**src/rtl/cpu_boot_ctrl.sv**
```systemverilog
// -----------------------------------------------------------------------------
// cpu_boot_ctrl
//
// Run sequencer for the pipelined cpu. It sits between the host stream
// interface and the cpu top level. After a start request it:
//   1. streams imem_words words from the load stream into instruction memory,
//   2. streams dmem_words words from the same load stream into data memory,
//   3. holds cpu_enable high for exactly run_cycles cycles,
//   4. reads the first dmem_words words of data memory back out on the
//      dump stream,
// and then pulses done for one cycle. Empty phases are skipped.
//
// Ports:
//   clk, arst                      clock, asynchronous active-high reset
//   start                          begin a sequence (only honoured in IDLE)
//   imem_words, dmem_words,
//   run_cycles                     sequence lengths, latched on start
//   in_valid/in_ready/in_data      load stream (valid/ready handshake)
//   out_valid/out_ready/out_data   dump stream (valid/ready handshake)
//   addr_ext/wen_ext/ren_ext/
//   wdata_ext                      instruction memory external port
//   addr_ext_2/wen_ext_2/
//   ren_ext_2/wdata_ext_2          data memory external port
//   rdata_ext_2                    data memory read data, one cycle after
//                                  ren_ext_2
//   cpu_enable                     cpu run enable
//   busy                           high in every state except IDLE
//   done                           one-cycle completion pulse
//   cycle_count                    enabled cycles of the current/last run
// -----------------------------------------------------------------------------
module cpu_boot_ctrl #(
  parameter int IMEM_CNT_W = 10,
  parameter int DMEM_CNT_W = 11,
  parameter int ADDR_STEP  = 4
) (
  input  logic                  clk,
  input  logic                  arst,
  input  logic                  start,
  input  logic [IMEM_CNT_W-1:0] imem_words,
  input  logic [DMEM_CNT_W-1:0] dmem_words,
  input  logic [31:0]           run_cycles,
  input  logic                  in_valid,
  output logic                  in_ready,
  input  logic [31:0]           in_data,
  output logic                  out_valid,
  input  logic                  out_ready,
  output logic [31:0]           out_data,
  output logic [31:0]           addr_ext,
  output logic                  wen_ext,
  output logic                  ren_ext,
  output logic [31:0]           wdata_ext,
  output logic [31:0]           addr_ext_2,
  output logic                  wen_ext_2,
  output logic                  ren_ext_2,
  output logic [31:0]           wdata_ext_2,
  input  logic [31:0]           rdata_ext_2,
  output logic                  cpu_enable,
  output logic                  busy,
  output logic                  done,
  output logic [31:0]           cycle_count
);

  typedef enum logic [2:0] {
    IDLE,
    LOAD_I,
    LOAD_D,
    RUN,
    DUMP_RD,
    DUMP_WT,
    DUMP_OUT,
    FIN
  } state_t;

  state_t                  state, state_nxt;
  logic [IMEM_CNT_W-1:0]   imem_q;
  logic [DMEM_CNT_W-1:0]   dmem_q;
  logic [31:0]             run_q;
  logic [DMEM_CNT_W-1:0]   wc, wc_nxt;
  logic [31:0]             cycle_nxt;
  logic [31:0]             out_nxt;
  logic                    cfg_load;

  logic [31:0]             wc_addr;
  logic                    last_i;
  logic                    last_d;

  // The word counter is shared by both loads and the dump, so the byte
  // address and the "this is the final word" tests are derived once here.
  // The comparisons are done at 32 bits so the two count widths never have
  // to agree with each other.
  assign wc_addr = 32'(wc) * 32'(ADDR_STEP);
  assign last_i  = (32'(wc) + 32'd1) == 32'(imem_q);
  assign last_d  = (32'(wc) + 32'd1) == 32'(dmem_q);

  // State and datapath registers. Reset drops straight back to IDLE with all
  // counters cleared; since every port strobe is decoded from the state, an
  // abort stops memory writes and cpu_enable in the same instant.
  always_ff @(posedge clk or posedge arst) begin
    if (arst) begin
      state       <= IDLE;
      imem_q      <= '0;
      dmem_q      <= '0;
      run_q       <= '0;
      wc          <= '0;
      cycle_count <= '0;
      out_data    <= '0;
    end else begin
      state       <= state_nxt;
      wc          <= wc_nxt;
      cycle_count <= cycle_nxt;
      out_data    <= out_nxt;
      if (cfg_load) begin
        imem_q <= imem_words;
        dmem_q <= dmem_words;
        run_q  <= run_cycles;
      end
    end
  end

  // Next-state and output decode. Every port is owned by exactly one group of
  // states, which keeps the two write enables and cpu_enable mutually
  // exclusive by construction. When leaving a phase the choice of the next
  // phase skips any phase whose length is zero. In IDLE the raw inputs are
  // used for that choice because the latched copies only update at the edge.
  // The run ends on the cycle whose increment reaches run_cycles, so
  // cpu_enable is high for exactly that many cycles.
  always_comb begin
    state_nxt   = state;
    wc_nxt      = wc;
    cycle_nxt   = cycle_count;
    out_nxt     = out_data;
    cfg_load    = 1'b0;
    in_ready    = 1'b0;
    out_valid   = 1'b0;
    addr_ext    = '0;
    wen_ext     = 1'b0;
    ren_ext     = 1'b0;
    wdata_ext   = '0;
    addr_ext_2  = '0;
    wen_ext_2   = 1'b0;
    ren_ext_2   = 1'b0;
    wdata_ext_2 = '0;
    cpu_enable  = 1'b0;
    done        = 1'b0;
    busy        = (state != IDLE);

    case (state)
      IDLE: begin
        if (start) begin
          cfg_load  = 1'b1;
          wc_nxt    = '0;
          cycle_nxt = '0;
          if (imem_words != '0)      state_nxt = LOAD_I;
          else if (dmem_words != '0) state_nxt = LOAD_D;
          else if (run_cycles != '0) state_nxt = RUN;
          else                       state_nxt = FIN;
        end
      end

      LOAD_I: begin
        in_ready  = 1'b1;
        wen_ext   = in_valid;
        addr_ext  = wc_addr;
        wdata_ext = in_data;
        if (in_valid) begin
          if (last_i) begin
            wc_nxt = '0;
            if (dmem_q != '0)     state_nxt = LOAD_D;
            else if (run_q != '0) state_nxt = RUN;
            else                  state_nxt = FIN;
          end else begin
            wc_nxt = wc + 1'b1;
          end
        end
      end

      LOAD_D: begin
        in_ready    = 1'b1;
        wen_ext_2   = in_valid;
        addr_ext_2  = wc_addr;
        wdata_ext_2 = in_data;
        if (in_valid) begin
          if (last_d) begin
            wc_nxt    = '0;
            state_nxt = (run_q != '0) ? RUN : DUMP_RD;
          end else begin
            wc_nxt = wc + 1'b1;
          end
        end
      end

      RUN: begin
        cpu_enable = 1'b1;
        cycle_nxt  = cycle_count + 32'd1;
        if (cycle_nxt == run_q) begin
          state_nxt = (dmem_q != '0) ? DUMP_RD : FIN;
        end
      end

      DUMP_RD: begin
        ren_ext_2  = 1'b1;
        addr_ext_2 = wc_addr;
        state_nxt  = DUMP_WT;
      end

      DUMP_WT: begin
        out_nxt   = rdata_ext_2;
        state_nxt = DUMP_OUT;
      end

      DUMP_OUT: begin
        out_valid = 1'b1;
        if (out_ready) begin
          if (last_d) begin
            wc_nxt    = '0;
            state_nxt = FIN;
          end else begin
            wc_nxt    = wc + 1'b1;
            state_nxt = DUMP_RD;
          end
        end
      end

      FIN: begin
        done      = 1'b1;
        state_nxt = IDLE;
      end

      default: state_nxt = IDLE;
    endcase
  end

endmodule

```
**config.mk**
```make
export PLATFORM = asap7
export DESIGN_NAME = cpu_boot_ctrl
export DESIGN_NICKNAME = d
export VERILOG_FILES = /design/src/rtl/cpu_boot_ctrl.sv
export SDC_FILE = /design/constraint.sdc
export NUM_CORES = 1
export LEC_CHECK = 0
export BUFFER_PORTS_ARGS = -buffer_cell BUFx4_ASAP7_75t_R
export CORE_UTILIZATION = 55
export CORNER = TC
export CTS_CLUSTER_DIAMETER = 8
export DETAILED_ROUTE_END_ITERATION = 8
export PLACE_DENSITY = 0.85
export SKIP_CTS_REPAIR_TIMING = 1
export SLEW_MARGIN = 10
export SYNTH_ARGS = -nofsm -noshare
export SYNTH_HDL_FRONTEND = slang
export SYNTH_SLANG_ARGS = --single-unit
```
**constraint.sdc**
```tcl
# times in ps, capacitances in fF
create_clock -name clk -period 705 [get_ports clk]
set_clock_uncertainty 20 [all_clocks]
set_input_delay 35.25 -clock clk [delete_from_list [all_inputs] [get_ports clk]]
set_output_delay 35.25 -clock clk [all_outputs]
set_load 5 [all_outputs]
```
==> results.md, run 1 <==
* Outcome: completed
* Ratio of final minimum period to clock period at 0.822
* Fmax achieved at 1720 MHz
* Ranking of synthesized cells by area: DFFASRHQNx1 (38%), OA21x2 (8.5%), NAND2x1 (5.9%), BUFx2 (5.7%), XNOR2x2 (4.6%)
* Count of endpoints failing hold in the final timing report at 0
* Root cell of the clock tree: BUFx4
* Synthesis warning total at 1
* Antenna violation net count after detailed routing at 0
* Cell repeated most along the worst path: NOR2x1
* Residual overflow from global routing at 0
* Overall track demand over capacity in global routing at 0.131
* Drt total wl at 3.91 mm
* Number of design rule violations left after detail routing at 0
* Sequential element share of the synthesized area at 0.383
* Headroom to the max-slew limit at 0.311
* Net total in the final layout at 1760
* Max clock buf depth at 2
* Mean Syn Cell Area at 0.129 um2
* Cell accounting for the most synthesized area: DFFASRHQNx1
* CTS HTree Levels at 4
* Wire length on M4 at 620 um
* Synthesized flop and latch total at 131
* Std-Cell Rows at 56
* Maximum number of pins on one net before global-route repair at 100
* Kind of end point of the critical path: primary output
* Quantity of I/O buffers inserted on ports at 279
* # clock sinks at 131
* Via count of the first global-routing pass at 9701
* M4 capacity usage during global routing at 0.0614
* Clock tree from TritonCTS: done
* Total vias in the final route at 12394
* Post-synth design cell area at 130 um2
* Category of the critical setup timing path: reg -> out
* Number of search-and-repair iterations in the first detailed-routing pass at 4
* Die span in x at 17.3 um
* Proportion of layout cells with a drive suffix above 1 at 0.500
* Worst Hold Class: in -> reg
* Post-layout power at 1520 uW
* Wire length of the first global-routing pass at 5.10 mm
* M3 wire length at 1.91 mm
* Number of DRC violations after detailed-routing iteration 0 at 370
* Routed length on M2 at 1.25 mm
* Crit-path cells: INVx1, AND3x1, NOR2x1, NOR2x1, BUFx4
* ANT cells at 0
* Chip Height at 17.3 um
* Number of max-cap violations at 0
* Final design utilization at 0.810
* Starting utilization of the core area at 0.561
* Delay of the slowest cell on the worst path at 119 ps
* Highest fanout seen on the critical path at 35
* Ys async rst share at 1.00
* Worst path required time at 650 ps
* Critical path launch point type: flop
* Post-Syn Instances at 1003
* Die ar. at 301 um2
* Vias per cell at 7.03
* Power density over the cells at 8140 mW/mm2
* Number of setup violations in the final report at 0
* Final weighted congestion in routability-driven placement at 0.603
* Max-slew violation count at 0
* Area added between synthesis and finish at 44.4%
* Top flip-flop cell by instance count after synthesis: DFFASRHQNx1
* Gr busiest metal: M2
* Measured slew at the worst slew-check pin at 221 ps
* Latest clock arrival within the worst-skew pair at 88 ps
* Crit path DAT at 525 ps
* Worst IR drop on VDD at 3.59 mV
* Unrepaired setup endpoints after global routing: no
* CORE AREA at 231 um2
* Clock slew at the register clock pins of the worst setup and hold paths at 16 ps
* Commonest cells after routing, fill and taps aside: BUFx4 (280), BUFx2 (261), DFFASRHQNx1 (131), TIEHIx1 (131)
* Cell with the biggest individual delay on the critical path: AND3x1
* Static Leakage at 0.159 uW
* Detailed-route wire length per cell at 2.22 um
* Worst path top cell family by delay: simple AND/OR/NAND/NOR gates
* Number of clock buffers inserted by TritonCTS at 17
* Buf+Inv Stages, Crit Path at 2
* Total I/O pin count at 323
* Final worst path period need at 580 ps
* GR M3 Demand/Resource at 0.239
* Post-DP HPWL at 2.58 mm
* Most common cell after layout, fill and taps aside: BUFx4
* GR Layer Usage M2 at 0.317
* Area share of the largest cell type after synthesis at 0.383
* Setup TNS at 0 ps
* Count of cell types in the netlist at 36
[layer usage]
layer / part of all wire / vias to the layer above
M1: - / 4448
M2: 0.32 / 6499
M3: 0.49 / 1278
M4: 0.16 / 167
M5: 0.033 / 2
M6: 0 / 0
M7: 0 / -
[registers in the layout, summed over array words and instances, names as in the netlist]
register,cells
cycle_count,32
wc,11
dmem_q,11
out_data,32
run_q,32
state,3
imem_q,10
[cell families (layout without fill, tap and decap cells)]
family | count (synthesis) | in the layout | share of synthesized area
buffers and inverters | 213 | 689 | 0.0965
AO/OA/AOI/OAI | 235 | 235 | 0.189
other | 2 | 174 | 0.000675
AND/OR/NAND/NOR | 363 | 363 | 0.258
flip-flops | 131 | 131 | 0.383
XOR/XNOR | 59 | 59 | 0.0732
[worst paths after layout]
path / from / slack [ps] / to / depth (start not counted)
max: state[1] / 125 / addr_ext_2[5] / 5
min: out_ready / 5 / state[2] / 5
max reg2reg: cycle_count[4] / 160 / state[2] / 9
min reg2reg: cycle_count[29] / 47 / cycle_count[29] / 1
max in group asynchronous: arst / 571 / run_q[2] / 6
min in group asynchronous: arst / 13 / out_data[21] / 6
[cells in the mapped netlist (all sizes together) (6+ instances only)]
cell	instances
AND4	16
OA211	6
OA21	108
AND3	66
AO21	66
XNOR2	38
DFFASRHQN	131
XOR2	21
OR4	34
BUF	104
AND2	50
OR3	31
AOI21	9
OAI21	16
INV	109
OR2	17
NAND2	88
AO32	18
NOR2	38
OR5	13
[worst min-delay path: cells and delay by family]
family | cells | cell delay (ps)
compound gates | 1 | 24
buf+inv | 4 | 63
[through the flow]
| step | hold slack (ps) | setup slack (ps) | area, um2 | instances |
|---|---|---|---|---|
| 2_1_floorplan | 21.1 | 218 | 137 | 1175 |
| 3_3_place_gp | 46.0 | 175 | 162 | 1468 |
| 6_report | 5.17 | 125 | 187 | 1763 |
| 3_5_place_dp | 45.8 | 165 | 162 | 1468 |
| 4_1_cts | -42.4 | 120 | 167 | 1500 |
| 5_1_grt | 3.43 | 93.9 | 187 | 1763 |
[where the power goes]
| group | leakage (uW) | total (uW) | internal (uW) | switching [uW] |
|---|---|---|---|---|
| Combinational | 0.129 | 889 | 460 | 428 |
| Sequential | 0.0227 | 413 | 315 | 98.6 |
| Clock | 0.00692 | 220 | 112 | 108 |
[cell type report]
class | count | area [um2]
fill | 996 | 44.0
clock inverter | 15 | 2.16
multi-input combinational | 657 | 67.3
timing repair buffer | 548 | 48.9
clock buffer | 17 | 3.37
sequential | 131 | 49.7
tap | 112 | 3.27
inverter | 109 | 4.80
tie | 174 | 7.61
Power figures use the tool's default switching activity.
==> run 2: changes to the inputs <==
Settings changed: CORE_UTILIZATION 55 to 48, PLACE_DENSITY 0.85 to 0.79.
Clock period 705 ps to 507 ps, I/O delays scaled along.
==> results.md, run 2 (synthesis gave the netlist of run 1 again) <==
* Crit-path cells: OR5x1, OR4x2, BUFx3, OR4x1, AOI21x1, XNOR2x2, OR5x1, OR4x1, NAND2x1, AO32x1
* Proportion of layout cells with a drive suffix above 1 at 0.521
* Kind of end point of the critical path: flop
* Number of search-and-repair iterations in the first detailed-routing pass at 4
* Worst Hold Class: in -> reg
* Die span in x at 18.4 um
* Std-Cell Rows at 60
* # clock sinks at 131
* Count of endpoints failing hold in the final timing report at 0
* Fmax achieved at 2000 MHz
* Worst IR drop on VDD at 5.68 mV
* ANT cells at 0
* M3 wire length at 2.01 mm
* Unrepaired setup endpoints after global routing: no
* CORE AREA at 265 um2
* Net total in the final layout at 1832
* Detailed-route wire length per cell at 2.22 um
* Capturing point of the worst reg2reg path: state[2]
* Die ar. at 340 um2
* Final weighted congestion in routability-driven placement at 0.603
* Setup TNS at 0 ps
* Cell with the biggest individual delay on the critical path: OR4x2
* Max clock buf depth at 2
* Measured slew at the worst slew-check pin at 196 ps
* Overall track demand over capacity in global routing at 0.120
* Maximum number of pins on one net before global-route repair at 100
* Via count of the first global-routing pass at 9910
* Starting utilization of the core area at 0.489
* CTS HTree Levels at 4
* Number of max-cap violations at 0
* Ratio of final minimum period to clock period at 0.988
* Number of setup violations in the final report at 0
* R2R depth at 10
* Routed length on M2 at 1.32 mm
* Area added between synthesis and finish at 49.5%
* Number of design rule violations left after detail routing at 0
* Final design utilization at 0.731
* Total vias in the final route at 12590
* Static Leakage at 0.167 uW
* Vias per cell at 6.83
* Critical path launch point type: flop
* Post-DP HPWL at 2.70 mm
* Stages on worst setup path at 10
* Crit path DAT at 544 ps
* Quantity of I/O buffers inserted on ports at 279
* Max-slew violation count at 0
* Headroom to the max-slew limit at 0.389
* Power density over the cells at 11200 mW/mm2
* Number of clock buffers inserted by TritonCTS at 17
* Root cell of the clock tree: BUFx4
* Number of cells on the worst hold path at 5
* Worst Min Path Start: run_cycles[7]
* Wire length of the first global-routing pass at 5.28 mm
* Drt total wl at 4.08 mm
* Total I/O pin count at 323
* Number of DRC violations after detailed-routing iteration 0 at 294
* Most common cell after layout, fill and taps aside: BUFx2
* Chip Height at 18.4 um
* Clock tree from TritonCTS: done
* Top Registers: cycle_count x32, out_data x32, run_q x32
* Delay of the slowest cell on the worst path at 71 ps
* Outcome: completed
* Commonest cells after routing, fill and taps aside: BUFx2 (308), BUFx4 (280), DFFASRHQNx1 (131), TIEHIx1 (131)
* Fin area at 194 um2
* Terminating pin of the worst hold path: run_q[7]
* Placement Cell Area at 165 um2
* Clock slew at the register clock pins of the worst setup and hold paths at 18 ps
* Crit Reg-Reg Startpoint: cycle_count[8]
* Worst path required time at 550 ps
* Latest clock arrival within the worst-skew pair at 87 ps
* Buf+Inv Stages, Crit Path at 1
* Worst path top cell family by delay: simple AND/OR/NAND/NOR gates
* Final worst path period need at 501 ps
* Residual overflow from global routing at 0
* Antenna violation net count after detailed routing at 0
* FF-to-FF setup slack at 6 ps
* Highest fanout seen on the critical path at 11
* Wire length on M4 at 621 um
* Category of the critical setup timing path: reg -> reg
run 2: cell types whose count changed in the layout (fill, tap and decap cells not counted), moves of 2 or more:
| cell | change |
|---|---|
| INVx8 | +3 |
| BUFx2 | +47 |
| INVx3 | -2 |
| CKINVDCx6p67 | +2 |
| BUFx3 | +25 |
| INVx6 | -2 |
| INVx5 | -2 |
run 2: area by class of cell:
cell class / instances / area, um2
Multi-Input combinational cell: 657 / 67.3
Clock inverter: 15 / 3.30
Timing Repair Buffer: 620 / 54.1
Tie cell: 174 / 7.61
Fill cell: 1195 / 71.4
Sequential cell: 131 / 49.7
Clock buffer: 17 / 3.37
Inverter: 109 / 4.80
Tap cell: 120 / 3.50
run 2: metrics by stage:
stage | setup slack (ps) | hold WS (ps) | std cells | total power, uW
floorplan | 19.5 | 11.2 | 1175 | 1400
global placement | 23.3 | 38.2 | 1503 | 1660
detailed placement | 16.1 | 38.4 | 1503 | 1670
CTS | 10.2 | -54.4 | 1535 | 1990
global route | 2.40 | -1.36 | 1843 | 2220
finish | 5.86 | 1.41 | 1843 | 2160
run 2: worst reg2reg max path, stage delays in order, from the launching register on:
cell and delay (ps):
DFFASRHQNx1 69, OR5x1 58, OR4x2 71, BUFx3 38, OR4x1 39, AOI21x1 16
XNOR2x2 37, OR5x1 37, OR4x1 48, NAND2x1 16, AO32x1 30
run 2: per-layer routing:
| layer | vias to the layer above | share of wire | GRT usage |
|---|---|---|---|
| M1 | 4592 | - | - |
| M2 | 6595 | 0.32 | 0.282 |
| M3 | 1233 | 0.49 | 0.225 |
| M4 | 170 | 0.15 | 0.0579 |
| M5 | 0 | 0.033 | 0.0270 |
| M6 | 0 | 0 | 0 |
| M7 | - | 0 | 0 |
run 2: how the worst max path moves through the flow:
stage,start,end
after floorplan,cycle_count[4],state[0]
after global placement,cycle_count[8],state[2]
after detailed placement,cycle_count[8],state[2]
after CTS,cycle_count[8],state[2]
after global routing,cycle_count[8],state[2]
final,cycle_count[8],state[2]
run 2: report_power, final:
part | leakage (uW) | total [uW] | internal (uW) | switching (uW)
combinational | 0.136 | 1280 | 657 | 618
sequential | 0.0227 | 558 | 437 | 120
clock | 0.00754 | 327 | 162 | 165
total | 0.167 | 2160 | 1260 | 903
==> run 3: changes to the inputs <==
Settings changed: SETUP_SLACK_MARGIN set to 40.0.
==> results.md, run 3 (synthesis gave the netlist of run 1 again) <==
* Outcome: completed
* Final worst path period need at 473 ps
* Die span in x at 18.4 um
* Max clock buf depth at 2
* Proportion of layout cells with a drive suffix above 1 at 0.524
* Worst Hold Class: in -> reg
* Post-DP HPWL at 2.70 mm
* Cell repeated most along the worst path: OR4x1
* Power density over the cells at 11100 mW/mm2
* Placement Cell Area at 165 um2
* Delay of the slowest cell on the worst path at 83 ps
* # clock sinks at 131
* CTS HTree Levels at 4
* Latest clock arrival within the worst-skew pair at 86 ps
* Commonest cells after routing, fill and taps aside: BUFx2 (307), BUFx4 (280), DFFASRHQNx1 (131), TIEHIx1 (131)
* Setup TNS at 0 ps
* Headroom to the max-slew limit at 0.334
* Wire length of the first global-routing pass at 5.25 mm
* Max-slew violation count at 0
* Overall track demand over capacity in global routing at 0.119
* Routed length on M2 at 1.31 mm
* Drt total wl at 4.02 mm
* Top Registers: cycle_count x32, out_data x32, run_q x32
* Buf+Inv Stages, Crit Path at 0
* Kind of end point of the critical path: flop
* Measured slew at the worst slew-check pin at 213 ps
* Number of search-and-repair iterations in the first detailed-routing pass at 4
* Ratio of final minimum period to clock period at 0.933
* Category of the critical setup timing path: reg -> reg
* Wire length on M4 at 594 um
* Total vias in the final route at 12539
* Via count of the first global-routing pass at 9784
* Most common cell after layout, fill and taps aside: BUFx2
* Chip Height at 18.4 um
* Die ar. at 340 um2
* Number of DRC violations after detailed-routing iteration 0 at 407
* Maximum number of pins on one net before global-route repair at 100
* Worst path top cell family by delay: simple AND/OR/NAND/NOR gates
* Worst path required time at 548 ps
* Worst IR drop on VDD at 5.93 mV
* Number of design rule violations left after detail routing at 0
* Post-layout power at 2150 uW
* Starting utilization of the core area at 0.489
* Critical path launch point type: flop
* Fin area at 194 um2
* Clock slew at the register clock pins of the worst setup and hold paths at 16 ps
* M3 wire length at 1.97 mm
* Total I/O pin count at 323
* Cell with the biggest individual delay on the critical path: DFFASRHQNx1
* Final weighted congestion in routability-driven placement at 0.603
* Antenna violation net count after detailed routing at 0
* Crit-path cells: OR4x1, OR4x1, OR4x1, XNOR2x2, OR5x1, OR4x1, OR4x1, NAND2x1, AO32x1
* Top sig layer: M5
* CORE AREA at 265 um2
* Number of clock buffers inserted by TritonCTS at 17
* Root cell of the clock tree: BUFx4
* Fill count at 1247
* Highest fanout seen on the critical path at 7
* Fmax achieved at 2110 MHz
* ANT cells at 0
* Number of setup violations in the final report at 0
* Area added between synthesis and finish at 49.4%
* Number of max-cap violations at 0
* Residual overflow from global routing at 0
* Clock tree from TritonCTS: done
* Unrepaired setup endpoints after global routing: yes
* Crit path DAT at 514 ps
* Std-Cell Rows at 60
* Quantity of I/O buffers inserted on ports at 279
* Vias per cell at 6.77
* Count of endpoints failing hold in the final timing report at 0
* Net total in the final layout at 1841
* Detailed-route wire length per cell at 2.17 um
* Static Leakage at 0.169 uW
[run 3: cell types whose count changed in the layout (fill, tap and decap cells not counted), moves of 2 or more]
cell / delta
BUFx10: +5
BUFx3: +8
CKINVDCx6p67: -3
INVx4: +2
INVx8: -3
[run 3: power by group]
group / internal, uW / switching (uW) / total [uW]
clock network: 183 / 142 / 324
registers: 438 / 122 / 560
logic: 657 / 614 / 1270
[run 3: final timing paths]
path,from,end,slack (ps),depth (start not counted)
setup / recovery,cycle_count[18],state[2],34,9
hold / removal,start,run_q[16],0.007,4
setup reg to reg,cycle_count[18],state[2],34,9
hold reg to reg,cycle_count[29],cycle_count[29],48,1
max in group asynchronous,arst,run_q[3],320,6
min in group asynchronous,arst,out_data[3],14,5
[run 3: cell type report]
cell class	instances	area, um2	share of cell area
Clock buffer	21	4.18	0.0216
Timing Repair Buffer	628	54.9	0.284
Multi-Input combinational cell	658	67.4	0.348
Tap cell	120	3.50	0.0181
Sequential cell	131	49.7	0.257
Clock inverter	11	1.49	0.00768
Tie cell	174	7.61	0.0393
Inverter	109	4.80	0.0248
[run 3: metrics by stage]
step	util	setup WS, ps	cells	hold slack [ps]
5_1_grt	0.730	28.9	1852	-2.83
4_1_cts	0.643	15.4	1537	-52.2
6_report	0.730	34.0	1852	0.00670
3_5_place_dp	0.621	18.3	1505	38.5
3_3_place_gp	0.621	22.2	1505	38.1
2_1_floorplan	-	26.2	1175	11.2
[run 3: per-layer routing]
metal  global-route usage  up-vias
M7               0.000993        -
M6                      0        0
M5                 0.0278        0
M4                 0.0546      162
M3                  0.226     1111
M2                  0.277     6652
M1                      -     4614
[run 3: worst register-to-register path, stage by stage (launching register included)]
cell and delay [ps]:
DFFASRHQNx1 83, OR4x1 57, OR4x1 47, OR4x1 46
XNOR2x2 29, OR5x1 42, OR4x1 39, OR4x1 43
NAND2x1 16, AO32x1 27
